File: src/rtl/a2d_spi_slave_if.sv
// rtl/a2d_spi_slave_if.sv - SPI link signals between A2D master and converter model
interface a2d_spi_slave_if;
    logic SS_n;
    logic SCLK;
    logic MOSI;
    logic MISO;

    modport master (output SS_n, output SCLK, output MOSI, input MISO);
    modport slave  (input SS_n, input SCLK, input MOSI, output MISO);
endinterface

File: src/rtl/a2d_spi_slave.sv
// rtl/a2d_spi_slave.sv - SPI mode-0 responder emulating an 8-channel 12-bit A2D converter
// Optional ADC_RAMP_EN: each valid command bumps the previously selected channel by RAMP_STEP.
module a2d_spi_slave #(
    parameter int NUM_CH      = 8,
    parameter int DATA_W      = 12,
    parameter int FRAME_W     = 16,
    parameter int SYNC_STAGES = 2
`ifdef ADC_RAMP_EN
    ,
    parameter int RAMP_STEP   = 1
`endif
) (
    input  logic                      clk,
    input  logic                      rst_n,
    a2d_spi_slave_if.slave            spi,
    input  logic                      wr_en,
    input  logic [$clog2(NUM_CH)-1:0] wr_chnl,
    input  logic [DATA_W-1:0]         wr_data,
    output logic                      cmd_vld,
    output logic [$clog2(NUM_CH)-1:0] cmd_chnl,
    output logic                      frm_err
);
    localparam int CH_W  = $clog2(NUM_CH);
    localparam int CNT_W = $clog2(FRAME_W + 1);
    localparam int PAD_W = FRAME_W - DATA_W;
    localparam int RX_W  = FRAME_W - 2;
    localparam int SW    = SYNC_STAGES + 1;

    typedef enum logic [1:0] {IDLE, SHIFT, DONE} state_e;

    state_e                 state_q, state_d;
    logic [SW-1:0]          ss_sync_q, ss_sync_d;
    logic [SW-1:0]          sclk_sync_q, sclk_sync_d;
    logic [SYNC_STAGES-1:0] mosi_sync_q, mosi_sync_d;
    logic [FRAME_W-1:0]     tx_q, tx_d;
    logic [RX_W-1:0]        rx_q, rx_d;
    logic [CNT_W-1:0]       cnt_q, cnt_d;
    logic                   miso_q, miso_d;
    logic                   cmd_vld_q, cmd_vld_d;
    logic                   frm_err_q, frm_err_d;
    logic [CH_W-1:0]        cmd_chnl_q, cmd_chnl_d;
    logic [DATA_W-1:0]      val_q [NUM_CH];
    logic [DATA_W-1:0]      val_d [NUM_CH];

    logic              ss_fall, ss_rise, sclk_rise, sclk_fall, mosi_s;
    logic [DATA_W-1:0] ld_val;

    // The extra top flop of each sync chain holds the previous synchronized value for edge detection
    assign ss_fall   =  ss_sync_q[SYNC_STAGES]   & ~ss_sync_q[SYNC_STAGES-1];
    assign ss_rise   = ~ss_sync_q[SYNC_STAGES]   &  ss_sync_q[SYNC_STAGES-1];
    assign sclk_rise = ~sclk_sync_q[SYNC_STAGES] &  sclk_sync_q[SYNC_STAGES-1];
    assign sclk_fall =  sclk_sync_q[SYNC_STAGES] & ~sclk_sync_q[SYNC_STAGES-1];
    assign mosi_s    =  mosi_sync_q[SYNC_STAGES-1];

    // A host write landing on the selected channel in the load cycle is forwarded straight out
    assign ld_val = (wr_en && wr_chnl == cmd_chnl_q) ? wr_data : val_q[cmd_chnl_q];

    always_comb begin
        ss_sync_d   = SW'({ss_sync_q, spi.SS_n});
        sclk_sync_d = SW'({sclk_sync_q, spi.SCLK});
        mosi_sync_d = SYNC_STAGES'({mosi_sync_q, spi.MOSI});
        state_d     = state_q;
        tx_d        = tx_q;
        rx_d        = rx_q;
        cnt_d       = cnt_q;
        miso_d      = miso_q;
        cmd_vld_d   = 1'b0;
        frm_err_d   = 1'b0;
        cmd_chnl_d  = cmd_chnl_q;
        val_d       = val_q;

        case (state_q)
            IDLE: begin
                if (ss_fall) begin
                    tx_d    = {{PAD_W{1'b0}}, ld_val};
                    miso_d  = tx_d[FRAME_W-1];
                    cnt_d   = '0;
                    state_d = SHIFT;
                end
            end
            SHIFT: begin
                if (ss_rise) begin
                    state_d = DONE;
                end else if (sclk_rise) begin
                    rx_d = {rx_q[RX_W-2:0], mosi_s};
                    if (cnt_q != CNT_W'(FRAME_W))
                        cnt_d = cnt_q + 1'b1;
                end else if (sclk_fall) begin
                    tx_d   = {tx_q[FRAME_W-2:0], 1'b0};
                    miso_d = tx_d[FRAME_W-1];
                end
            end
            DONE: begin
                if (cnt_q == CNT_W'(FRAME_W)) begin
                    cmd_chnl_d = rx_q[RX_W-1 -: CH_W];
                    cmd_vld_d  = 1'b1;
`ifdef ADC_RAMP_EN
                    val_d[cmd_chnl_q] = val_q[cmd_chnl_q] + DATA_W'(RAMP_STEP);
`endif
                end else begin
                    frm_err_d = 1'b1;
                end
                tx_d    = '0;
                miso_d  = 1'b0;
                state_d = IDLE;
            end
            default: state_d = IDLE;
        endcase

        // Host write is applied last so it overrides any ramp increment on the same channel
        if (wr_en)
            val_d[wr_chnl] = wr_data;
    end

    always_ff @(posedge clk or negedge rst_n) begin
        if (!rst_n) begin
            state_q     <= IDLE;
            ss_sync_q   <= '1;
            sclk_sync_q <= '0;
            mosi_sync_q <= '0;
            tx_q        <= '0;
            rx_q        <= '0;
            cnt_q       <= '0;
            miso_q      <= 1'b0;
            cmd_vld_q   <= 1'b0;
            frm_err_q   <= 1'b0;
            cmd_chnl_q  <= '0;
            val_q       <= '{default: '0};
        end else begin
            state_q     <= state_d;
            ss_sync_q   <= ss_sync_d;
            sclk_sync_q <= sclk_sync_d;
            mosi_sync_q <= mosi_sync_d;
            tx_q        <= tx_d;
            rx_q        <= rx_d;
            cnt_q       <= cnt_d;
            miso_q      <= miso_d;
            cmd_vld_q   <= cmd_vld_d;
            frm_err_q   <= frm_err_d;
            cmd_chnl_q  <= cmd_chnl_d;
            val_q       <= val_d;
        end
    end

    assign spi.MISO = miso_q;
    assign cmd_vld  = cmd_vld_q;
    assign frm_err  = frm_err_q;
    assign cmd_chnl = cmd_chnl_q;
endmodule

File: src/flat_wrapper.sv
// flat-port wrapper written by rule: the top's interface ports become plain ports
module a2d_spi_slave_flat 
#(
    parameter int NUM_CH      = 8,
    parameter int DATA_W      = 12,
    parameter int FRAME_W     = 16,
    parameter int SYNC_STAGES = 2

)
  (clk, rst_n, wr_en, wr_chnl, wr_data, cmd_vld, cmd_chnl, frm_err, spi_SS_n, spi_SCLK, spi_MOSI, spi_MISO);
  a2d_spi_slave_if spi_i ();
  input  logic clk;
  input  logic rst_n;
  input  logic wr_en;
  input  logic [$clog2(NUM_CH)-1:0] wr_chnl;
  input  logic [DATA_W-1:0] wr_data;
  output logic cmd_vld;
  output logic [$clog2(NUM_CH)-1:0] cmd_chnl;
  output logic frm_err;
  input wire logic [$bits(spi_i.SS_n)-1:0] spi_SS_n;
  input wire logic [$bits(spi_i.SCLK)-1:0] spi_SCLK;
  input wire logic [$bits(spi_i.MOSI)-1:0] spi_MOSI;
  output wire logic [$bits(spi_i.MISO)-1:0] spi_MISO;
  assign spi_i.SS_n = spi_SS_n;
  assign spi_i.SCLK = spi_SCLK;
  assign spi_i.MOSI = spi_MOSI;
  assign spi_MISO = spi_i.MISO;
  a2d_spi_slave #(.NUM_CH(NUM_CH), .DATA_W(DATA_W), .FRAME_W(FRAME_W), .SYNC_STAGES(SYNC_STAGES)) u_core (.clk(clk), .rst_n(rst_n), .spi(spi_i), .wr_en(wr_en), .wr_chnl(wr_chnl), .wr_data(wr_data), .cmd_vld(cmd_vld), .cmd_chnl(cmd_chnl), .frm_err(frm_err));
endmodule
File: config.mk
export PLATFORM = asap7
export DESIGN_NAME = a2d_spi_slave_flat
export DESIGN_NICKNAME = d
export VERILOG_FILES = /design/src/rtl/a2d_spi_slave_if.sv /design/src/rtl/a2d_spi_slave.sv /design/src/flat_wrapper.sv
export SDC_FILE = /design/constraint.sdc
export NUM_CORES = 1
export LEC_CHECK = 0
export BUFFER_PORTS_ARGS = -buffer_cell BUFx2_ASAP7_75t_R
export CORE_MARGIN = 1
export CORE_UTILIZATION = 51
export CORNER = BC
export CTS_BUF_LIST = BUFx16f_ASAP7_75t_R
export DETAILED_ROUTE_END_ITERATION = 16
export GPL_ROUTABILITY_DRIVEN = 0
export PLACE_DENSITY = 0.7
export SYNTH_ARGS = -nofsm -noshare
export SYNTH_HDL_FRONTEND = slang
export SYNTH_SLANG_ARGS = --single-unit
File: constraint.sdc
# times in ps, capacitances in fF
create_clock -name clk -period 436 [get_ports clk]
set_input_delay 87.2 -clock clk [delete_from_list [all_inputs] [get_ports clk]]
set_output_delay 87.2 -clock clk [all_outputs]
set_load 2 [all_outputs]
Yosys cells after proc, flatten, opt, wreduce, memory -nomap -nowiden
Cells that the tools add are included.
{ "op_classes": {"add_sub_neg": 1, "n_lt_le_gt_ge": 3, "n_eq_ne": 12, "mux": 29, "bitwise": 11, "reduce_logical": 10} }
{ "ops": {"columns": ["op", "count"], "rows": [
  ["bitwise mux 96 bit", 1],
  ["2-to-1 mux 15 bit", 4],
  ["2-to-1 mux 12 bit", 4],
  ["one-hot mux 15 bit (3 select lines)", 1],
  ["binary-select mux 12 bit (select 3 bit)", 1],
  ["demux 12 bit (select 3 bit)", 1],
  ["2-to-1 mux 5 bit", 4],
  ["inequality test 2 x 1 -> 1 bit, second input constant", 5],
  ["one-hot mux 5 bit (2 select lines)", 1],
  ["AND reduction 5 bit", 2],
  [">= comparator 4 bit, second input constant", 2],
  ["2-to-1 mux 1 bit", 8],
  ["NOT 3 -> 4 bit", 2],
  ["adder 5 x 1 -> 5 bit, second input constant", 1],
  ["equality test 5 bit, second input constant", 1],
  ["inequality test 5 bit, second input constant", 1],
  ["NOT 1 bit", 5],
  ["bitwise AND 1 bit", 4],
  ["< comparator 4 x 1 -> 1 bit, second input constant", 1],
  ["2-to-1 mux 2 bit", 2],
  ["inequality test 2 bit, second input constant", 2],
  ["one-hot mux 2 bit (2 select lines)", 1],
  ["AND reduction 2 bit", 2],
  ["equality test 3 bit", 1],
  ["other kinds (8)", 9]
]} }
{ "word_totals": {"ff_bits": 146, "in_bits": 21, "output_inout_bits": 6, "word_cells": 85} }

Depth between registers and ports, before layout
Gate-level depths: netlist of run 1.
{ "depth": {"ltp_word": 7, "depth_mapped": 8, "ltp_nobuf": 5} }

Worst setup path before layout of run 1
OpenSTA, ideal clock, no wires.
{ "synth_timing": {"kind": "input-to-reg", "start": "input wr_chnl[2]", "end": "register u_core.tx_q[4]", "setup_time_ps": 14.6, "arrival_ps": 230.4, "required_time_ps": 421.4, "slack_ps": 191.0, "stages": 7, "path_buffers": 2, "path_cell_list": "BUFx2 -> XNOR2x2 -> OR4x1 -> BUFx3 -> NOR2x1 -> AO221x1 -> OA22x2"} }
{ "synth_via": {"elab_chain_cells": 5} }
{ "synth_rtl": {"columns": ["element", "line", "source"], "rows": [
  ["start, declared", "flat_wrapper.sv:15", "input logic [$clog2(NUM_CH)-1:0] wr_chnl;"],
  ["equality test 3 bit", "a2d_spi_slave.sv:56", "assign ld_val = (wr_en && wr_chnl == cmd_chnl_q) ? wr_data : val_q[cmd_chnl_q];"],
  ["logical AND 1 bit", "a2d_spi_slave.sv:56", null],
  ["2-to-1 mux 12 bit", "a2d_spi_slave.sv:56", null],
  ["2-to-1 mux 15 bit", "a2d_spi_slave.sv:74", "if (ss_fall) begin"],
  ["one-hot mux 15 bit (3 select lines)", "a2d_spi_slave.sv:72", "case (state_q)"],
  ["end signal, assigned", "a2d_spi_slave.sv:134", "tx_q <= tx_d;"],
  ["end, declared", "a2d_spi_slave.sv:35", "logic [FRAME_W-1:0] tx_q, tx_d;"]
]} }
No other way between the ends. The select of a mux whose other input is x is not followed.
A chain may end at the register's enable or synchronous reset.

Final worst setup path of run 1
{ "layout_timing": {"start": "register u_core.cmd_chnl_q[0] (netlist: u_core.cmd_chnl[0])", "end": "output cmd_chnl[0]"} }
{ "layout_lines": {"columns": ["element", "line", "source"], "rows": [
  ["start, declared", "a2d_spi_slave.sv:41", "logic [CH_W-1:0] cmd_chnl_q, cmd_chnl_d;"],
  ["start signal, assigned", "a2d_spi_slave.sv:140", "cmd_chnl_q <= cmd_chnl_d;"],
  ["end, declared", "flat_wrapper.sv:18", "output logic [$clog2(NUM_CH)-1:0] cmd_chnl;"]
]} }
No word-level cell between the ends.

==> flow_summary.yaml, run 1 <==
worst_setup_path:
  crit_path_end_kind: "primary output"
  critPathMaxFanout: 13
  reg2reg_slack_ps: 170
  r2r-start: "u_core.cmd_chnl[1]"
  crit_slowest_cell: "DFFASRHQNx1"
  worstPathCellList: "INVx1 > BUFx2"
  max_stage_delay_ps: 74
  timing.rr.end: "u_core.tx_q[3]"
  worstSetupPathType: "flop to primary output"
  crit_arrival_ps: 200
  reg2regPathDepth: 6
  worstSetupStartpointType: "flop"
  critPathRequiredTime_ps: 349
detailed_routing:
  m2Wirelength_um: 762
  dr_wl_m3_um: 1082
  postRouteAntennaNets: 0
  m4WireLength_um: 192
  routed_wl_um: 2071
  first_pass_iters: 5
  num_vias: 7031
  drc: 0
  routed_via_density: 7.204
  highest_layer: "M5"
  routedWlPerCell_um: 2.122
  drtIter0Drc: 146
layout:
  regArea_um2: 55.35
  postLayoutCoreUtil_pct: 58.65
  layout.nets: 878
  multi_input_area_um2: 44.92
  fillers: 1040
  diodes: 0
  area_growth_pct: 12.83
  most-common-layout-cells: "DFFASRHQNx1, TIEHIx1, NAND2x1, NOR2x1, AO21x1"
  drive_above_1_share_pct: 21.84
power_and_ir_drop:
  pwr-share-seq_pct: 42.4
  power_density_mw_per_mm2: 13260
  ir_drop_mv: 4.683
  p_sw_mw: 0.4769
  switching_share_pct: 29.62
  clkPwrFrac_pct: 38.1
  p_int_mw: 1.133
  pwr-share-comb_pct: 19.5
  leakage_nw: 58.01
placement:
  dp_hpwl_um: 1318
  io_buffers: 26
  dpl_worst_slack_ps: 168.0
grt:
  gr-total-overflow: 0
  grt_max_degree: 65
  grt_pass1_wl_um: 3325
  grt_use_total_pct: 9.647
  grt_pass1_vias: 6428
logic_synthesis:
  synth_seq_cells: 146
  yosysWarnings: 1
  synth-xor-area-share_pct: 1.043
  synth_area_um2: 107.6
  synth_comb_area_leader: "compound AO/OA/AOI/OAI gates"
  syn_inst: 722
  syn_area_per_cell_um2: 0.1491
  synth-seq-area-share_pct: 51.42
  synthDistinctLibCells: 36
  yosys.area_share.simple_pct: 19.19
  synth_fa_ha_area_share_pct: 0.1219
  async_reset_ff_share_pct: 100.0
  synth_compound_area_share_pct: 21.37
  ys_dominant_reg_cell: "DFFASRHQNx1"
timing:
  finalMaxSlewViolations: 0
  max_freq_mhz: 3481
  setup_viol: 0
  final.min_clock_period_ps: 287.3
  setup_ws_ps: 148.7
  rsz0062_at_grt: "false"
  fin_skew_ps: 6.867
  hold_violations: 0
  period_share_pct: 65.89
  slew_headroom_pct: 43.90
  worst_slew_pin_slew_ps: 179.5
  fin_setup_tns_ps: 0
clock_network:
  cts_root_buf: "BUFx16f"
  cts_tree: "done"
  h-tree-depth: 4
  cts_buffers: 17
  cts_resized: 0
  post-cts-setup-buffers: 0
  clockBufferDepth: 2
  worstSkewPairLatency_ps: 49
  cts_hold_buf: 0
  clkTransAtPathRegs_ps: 9
  clock_sinks: 146
floorplan:
  fp-row-count: 53
  die_h_um: 16.53
  die_w_um: 16.53
  core_um2: 207.1
  die_area_um2: 273.2
  start_util_pct: 51.98
  ioPinCount: 27
hold_path:
  hold_class: "flop to flop"
  holdPathEnd: "u_core.mosi_sync_q[1]"
  hold_start: "u_core.mosi_sync_q[0]"
  whs_path_depth: 1
run_status:
  status: "completed"
flow_run:
  drv.max_cap_violation_count: 0
-- kinds of logic after synthesis --
| group | count (synthesis) |
|---|---|
| XOR/XNOR | 7 |
| other | 1 |
| buffers and inverters | 120 |
| AND/OR/NAND/NOR | 231 |
| AO/OA/AOI/OAI | 216 |
| adder cells (fa/ha/maj) | 1 |
| flip-flops | 146 |
-- stage by stage --
step | std cells | total power, mW | instance area, um2 | hold WS, ps
2_1_floorplan | 867 | 0.9616 | 114.0 | 30.83
3_3_place_gp | 944 | 0.9953 | 114.8 | 31.66
3_5_place_dp | 944 | 1.001 | 114.8 | 32.83
4_1_cts | 976 | 1.612 | 121.5 | 30.51
5_1_grt | 976 | 1.652 | 121.5 | 32.43
6_report | 976 | 1.610 | 121.5 | 30.78
-- worst max-delay path: cells and delay by family, from the launching register on --
| kind | cells | cell delay [ps] |
|---|---|---|
| flops | 1 | 74 |
| buf+inv | 2 | 76 |
-- worst max-delay path by stage --
stage / cells after the start / end / slack, ps / start
2_1_floorplan: 7 / u_core.tx_q[4] / 191 / wr_chnl[2]
3_3_place_gp: 5 / u_core.val_q[64] / 172 / wr_en
3_5_place_dp: 5 / u_core.val_q[63] / 168 / wr_en
4_1_cts: 2 / cmd_chnl[0] / 149 / u_core.cmd_chnl[0]
5_1_grt: 2 / cmd_chnl[0] / 142 / u_core.cmd_chnl[0]
6_report: 2 / cmd_chnl[0] / 149 / u_core.cmd_chnl[0]
-- area by class of cell --
type / count / share of cell area (%)
Clock inverter: 15 / 0.9484
Clock buffer: 17 / 4.490
Multi-Input combinational cell: 455 / 36.99
Timing Repair Buffer: 30 / 1.957
Tap cell: 106 / 2.545
Inverter: 61 / 2.245
Tie cell: 146 / 5.258
Sequential cell: 146 / 45.57
-- registers in the layout, summed over array words and instances, names as in the netlist, 2 cells and up --
register	count
u_core.state_q	2
u_core.sclk_sync_q	3
u_core.val_q	96
u_core.rx_q	14
u_core.cmd_chnl	3
u_core.mosi_sync_q	2
u_core.ss_sync_q	3
u_core.tx_q	15
u_core.cnt_q	5
-- power groups by stage --
| stage | Sequential, mW | Combinational (mW) | Clock [mW] |
|---|---|---|---|
| 6_report | 0.683 | 0.314 | 0.613 |
| 5_1_grt | 0.689 | 0.331 | 0.632 |
| 4_1_cts | 0.683 | 0.313 | 0.615 |
| 3_5_place_dp | 0.690 | 0.311 | 0 |
| 3_3_place_gp | 0.688 | 0.307 | 0 |
| 2_1_floorplan | 0.678 | 0.283 | 0 |
-- cell usage after synthesis, types with 4 or more instances --
master	n	area (um2)
OR3x1	6	0.5249
AOI21x1	22	2.566
AND3x1	10	0.8748
BUFx3	6	0.5249
NAND2x1	83	7.261
AO32x1	10	1.166
AO33x2	5	0.7290
DFFASRHQNx1	146	55.35
AO21x1	78	6.823
NOR2x1	78	6.823
OAI21x1	10	1.166
OR4x1	9	0.9185
AND2x2	31	2.712
AO221x1	7	1.021
BUFx2	50	3.645
AND4x1	7	0.7144
OA22x2	4	0.5832
INVx1	59	2.581
OA211x2	25	2.916
XOR2x2	4	0.6415
OA21x2	47	4.797
-- per-layer routing --
metal,track usage (%),up-vias
M6,0,0
M2,23.33,4022
M7,0,-
M3,19.97,437
M1,-,2540
M4,1.964,32
M5,1.884,0
Note: power is estimated with default switching activity, not from simulation.
==> run 2, diff against run 1 <==
--- a/config.mk
+++ b/config.mk
@@ -12,7 +12,7 @@
 export CTS_BUF_LIST = BUFx16f_ASAP7_75t_R
 export DETAILED_ROUTE_END_ITERATION = 16
 export GPL_ROUTABILITY_DRIVEN = 0
-export PLACE_DENSITY = 0.7
+export PLACE_DENSITY = 0.72
 export SYNTH_ARGS = -nofsm -noshare
 export SYNTH_HDL_FRONTEND = slang
 export SYNTH_SLANG_ARGS = --single-unit
==> constraint.sdc (replaced) <==
# times in ps, capacitances in fF
create_clock -name clk -period 230 [get_ports clk]
set_input_delay 46 -clock clk [delete_from_list [all_inputs] [get_ports clk]]
set_output_delay 46 -clock clk [all_outputs]
set_load 2 [all_outputs]
==> flow_summary.yaml, run 2 (synthesis gave the netlist of run 1 again) <==
run_status:
  status: "completed"
grt:
  gr-total-overflow: 0
  grt_pass1_vias: 6658
  grt_pass1_wl_um: 3420
  grt_max_degree: 48
  grt_use_total_pct: 9.921
layout:
  top_register: "u_core.val_q"
  largest_register_ffs: 96
  area_growth_pct: 17.23
  most-common-layout-cells: "DFFASRHQNx1, TIEHIx1, NAND2x1, NOR2x1, AO21x1"
  layout.nets: 908
  fin_area_um2: 126.2
  drive_above_1_share_pct: 24.67
  top_regs: "u_core.val_q: 96 flops, u_core.tx_q: 15 flops, u_core.rx_q: 14 flops"
  diodes: 0
placement:
  io_buffers: 26
  dpl_worst_slack_ps: 24.14
  dpl_cell_area_um2: 117.8
  dp_hpwl_um: 1468
timing:
  fin_setup_tns_ps: 0
  finalMaxSlewViolations: 0
  hold_slack_ps: 10.51
  final.min_clock_period_ps: 220.9
  period_share_pct: 96.03
  rsz0062_at_grt: "false"
  setup_ws_ps: 9.125
  hold_violations: 0
  fin_skew_ps: 5.163
  max_freq_mhz: 4527
  setup_viol: 0
  worst_slew_pin_slew_ps: 135.7
  slew_headroom_pct: 57.60
power_and_ir_drop:
  p_sw_mw: 0.9492
  total_power_mw: 3.119
  switching_share_pct: 30.43
  pwr-share-comb_pct: 19.6
  pwr-share-seq_pct: 41.6
  clkPwrFrac_pct: 38.8
  leakage_nw: 62.34
  ir_drop_mv: 8.773
  p_int_mw: 2.170
  power_density_mw_per_mm2: 24720
clock_network:
  cts_buffers: 17
  post-cts-setup-buffers: 0
  clkTransAtPathRegs_ps: 10
  cts_hold_buf: 3
  clockBufferDepth: 2
  h-tree-depth: 4
  worstSkewPairLatency_ps: 48
  cts_resized: 0
  clock_sinks: 146
  cts_tree: "done"
  cts_root_buf: "BUFx16f"
flow_run:
  drv.max_cap_violation_count: 0
worst_setup_path:
  critPathRequiredTime_ps: 184
  crit_slowest_cell: "DFFASRHQNx1"
  cp_num_buf_inv: 2
  crit_path_end_kind: "primary output"
  crit_arrival_ps: 175
  worstPathCellList: "INVx2 > BUFx2"
  critPathMaxFanout: 17
  worstSetupPathType: "flop to primary output"
  path_delay_family: "buffers and inverters"
  worstSetupStartpointType: "flop"
  max_stage_delay_ps: 60
floorplan:
  die_area_um2: 273.2
  die_w_um: 16.53
  core_um2: 207.1
  fp-row-count: 53
  start_util_pct: 51.98
  die_h_um: 16.53
  ioPinCount: 27
detailed_routing:
  postRouteAntennaNets: 0
  first_pass_iters: 4
  drtIter0Drc: 214
  drc: 0
  routed_via_density: 7.157
  routedWlPerCell_um: 2.099
  num_vias: 7200
  routed_wl_um: 2112
hold_path:
  hold_class: "primary input to flop"
==> run 2: cell types whose count changed in the layout (fill, tap and decap cells not counted), moves of 2 or more <==
cell | previous run | this run
CKINVDCx6p67 | 0 | 2
INVx1 | 61 | 59
CKINVDCx5p33 | 0 | 4
BUFx2 | 25 | 28
BUFx6f | 2 | 6
BUFx3 | 3 | 25
==> run 2: final timing paths <==
check                                          from                    end  slack, ps  depth (start not counted)
worst max-delay path             u_core.cmd_chnl[1]            cmd_chnl[1]          9                          2
worst min-delay path                       spi_MOSI  u_core.mosi_sync_q[0]         11                          2
worst max register to register   u_core.cmd_chnl[0]         u_core.tx_q[9]         17                          5
worst min register to register  u_core.ss_sync_q[0]    u_core.ss_sync_q[1]         29                          1
max in group asynchronous                     rst_n       u_core.val_q[68]        131                          2
min in group asynchronous                     rst_n       u_core.val_q[77]         12                          1
==> run 2: stage by stage <==
stage	instances	utilization, %
2_1_floorplan	867	-
3_3_place_gp	971	56.88
3_5_place_dp	971	56.88
4_1_cts	1006	60.93
5_1_grt	1006	60.93
6_report	1006	60.93
==> run 2: power groups by stage <==
stage	Clock, mW	Combinational [mW]	Sequential (mW)
floorplan	0	0.537	1.29
detailed placement	0	0.605	1.31
CTS	1.22	0.609	1.30
global route	1.25	0.641	1.31
finish	1.21	0.612	1.30
global placement	0	0.596	1.31
==> run 2: routing by layer <==
metal,GRT usage (%),wire (um)
M7,0,0
M6,0,0
M5,2.370,39
M4,1.979,207
M3,21.07,1118
M2,22.98,747
==> run 2: area by class of cell <==
type | instances | area (um2)
Fill cell | 1002 | 80.90
Clock inverter | 15 | 2.726
Tap cell | 106 | 3.091
Timing Repair Buffer | 60 | 5.540
Clock buffer | 17 | 5.453
Inverter | 61 | 2.726
Sequential cell | 146 | 55.35
Tie cell | 146 | 6.386
Multi-Input combinational cell | 455 | 44.92
==> run 3, diff against run 2 <==
--- a/config.mk
+++ b/config.mk
@@ -9,7 +9,7 @@
 export CORE_MARGIN = 1
 export CORE_UTILIZATION = 51
 export CORNER = BC
-export CTS_BUF_LIST = BUFx16f_ASAP7_75t_R
+export CTS_BUF_LIST = BUFx4_ASAP7_75t_R BUFx8_ASAP7_75t_R BUFx16f_ASAP7_75t_R
 export DETAILED_ROUTE_END_ITERATION = 16
 export GPL_ROUTABILITY_DRIVEN = 0
 export PLACE_DENSITY = 0.72
==> flow_summary.yaml, run 3 (synthesis gave the netlist of run 1 again) <==
run_status:
  status: "completed"
power_and_ir_drop:
  p_sw_mw: 0.9511
  pwr-share-seq_pct: 40.9
  p_int_mw: 2.217
  power_density_mw_per_mm2: 24630
  ir_drop_mv: 8.367
  leakage_nw: 64.24
  switching_share_pct: 30.02
  pwr-share-comb_pct: 19.7
  clkPwrFrac_pct: 39.5
worst_setup_path:
  worstSetupPathType: "flop to primary output"
  critPathMaxFanout: 6
  crit_slowest_cell: "DFFASRHQNx1"
  reg2reg_slack_ps: 12
  max_stage_delay_ps: 55
  critPathRequiredTime_ps: 184
  crit_arrival_ps: 175
  path_delay_family: "flip-flops"
  crit_path_end_kind: "primary output"
  worstSetupStartpointType: "flop"
  reg2regPathDepth: 7
  cp_num_cells: 2
  cp_num_buf_inv: 2
  worstPathCellList: "INVx1 > BUFx2"
layout:
  top_register: "u_core.val_q"
  fillers: 989
  diodes: 0
  layout.nets: 940
  regArea_um2: 55.35
  drive_above_1_share_pct: 27.36
  most-common-layout-cells: "DFFASRHQNx1, TIEHIx1, NAND2x1, NOR2x1, AO21x1"
  top_regs: "u_core.val_q: 96 flops, u_core.tx_q: 15 flops, u_core.rx_q: 14 flops"
  postLayoutCoreUtil_pct: 62.12
  area_growth_pct: 19.50
  multi_input_area_um2: 44.92
  largest_register_ffs: 96
detailed_routing:
  routedWlPerCell_um: 2.064
  drc: 0
  first_pass_iters: 4
  routed_wl_um: 2142
  num_vias: 7327
  routed_via_density: 7.059
  drtIter0Drc: 253
  postRouteAntennaNets: 0
timing:
  hold_slack_ps: 2.349
  max_freq_mhz: 4515
  worst_slew_pin_slew_ps: 104.3
  setup_viol: 0
  fin_setup_tns_ps: 0
  slew_headroom_pct: 67.42
  hold_violations: 0
  period_share_pct: 96.29
  rsz0062_at_grt: "false"
  fin_skew_ps: 6.809
  final.min_clock_period_ps: 221.5
  finalMaxSlewViolations: 0
floorplan:
  die_h_um: 16.53
  fp-row-count: 53
  core_um2: 207.1
  start_util_pct: 51.98
  die_w_um: 16.53
  ioPinCount: 27
  die_area_um2: 273.2
clock_network:
  clkTransAtPathRegs_ps: 12
  h-tree-depth: 4
  cts_buffers: 17
  clockBufferDepth: 2
  cts_tree: "done"
  cts_root_buf: "BUFx4"
  worstSkewPairLatency_ps: 80
  clock_sinks: 146
placement:
  dp_hpwl_um: 1468
  io_buffers: 26
flow_run:
  drv.max_cap_violation_count: 0
grt:
  gr-total-overflow: 0
  grt_pass1_wl_um: 3470
  grt_use_total_pct: 10.06
  grt_max_degree: 48
  grt_pass1_vias: 6778
hold_path:
  hold_class: "primary input to flop"
  whs_path_depth: 3
## run 3: cell types whose count changed in the layout (fill, tap and decap cells not counted), sizes merged
cell,delta
BUF,+34
INV,-2
## run 3: through the flow
stage | cells | power, mW | cell area [um2] | setup WS (ps)
after detailed placement | 971 | 1.915 | 117.8 | 24.14
after floorplan | 867 | 1.823 | 114.0 | 26.17
final | 1038 | 3.168 | 128.6 | 8.532
after CTS | 1029 | 3.172 | 127.9 | 0.3269
after global placement | 971 | 1.905 | 117.8 | 28.32
after global routing | 1038 | 3.253 | 128.6 | 0.3980
## run 3: per-layer routing
layer	wire length, um	vias up	track usage (%)	part of all wire [%]
M1	-	2664	-	-
M2	759	4167	23.48	35
M3	1142	462	21.31	53
M4	204	34	1.979	9.5
M5	35	0	2.340	1.6
M6	0	0	0	0
M7	0	-	0	0
## run 3: final timing paths
check	from	to
setup / recovery	u_core.cmd_chnl[2]	cmd_chnl[2]
hold / removal	wr_data[4]	u_core.val_q[16]
setup reg to reg	u_core.cmd_chnl[1]	u_core.tx_q[4]
hold reg to reg	u_core.ss_sync_q[0]	u_core.ss_sync_q[1]
max in group asynchronous	rst_n	u_core.val_q[68]
min in group asynchronous	rst_n	u_core.sclk_sync_q[1]
## run 3: power groups by stage
stage | combinational [mW] | sequential [mW] | clock, mW
3_3_place_gp | 0.596 | 1.31 | 0
2_1_floorplan | 0.537 | 1.29 | 0
4_1_cts | 0.617 | 1.30 | 1.26
5_1_grt | 0.653 | 1.31 | 1.29
6_report | 0.623 | 1.29 | 1.25
3_5_place_dp | 0.605 | 1.31 | 0
## run 3: area by class of cell
class / count / share of cell area [%]
Inverter: 61 / 2.153
Tap cell: 106 / 2.403
Sequential cell: 146 / 43.02
Clock buffer: 19 / 4.341
Multi-Input combinational cell: 455 / 34.92
Clock inverter: 13 / 2.029
Timing Repair Buffer: 92 / 6.166
Tie cell: 146 / 4.964
## run 3: repair_timing
action                                  4_1_cts  5_1_grt
setup buffers                                 2        2
hold endpoints to repair                    132       11
cloned                                        0        0
endpoints found under the setup margin        2        2
hold buffers                                 24        7
resized for setup                             2        1
## run 3: tightest hold or removal path, delay by kind of cell
kind                   cells  cell delay, ps
AOI/OAI and AO/OA          1              18
buffers and inverters      2              29
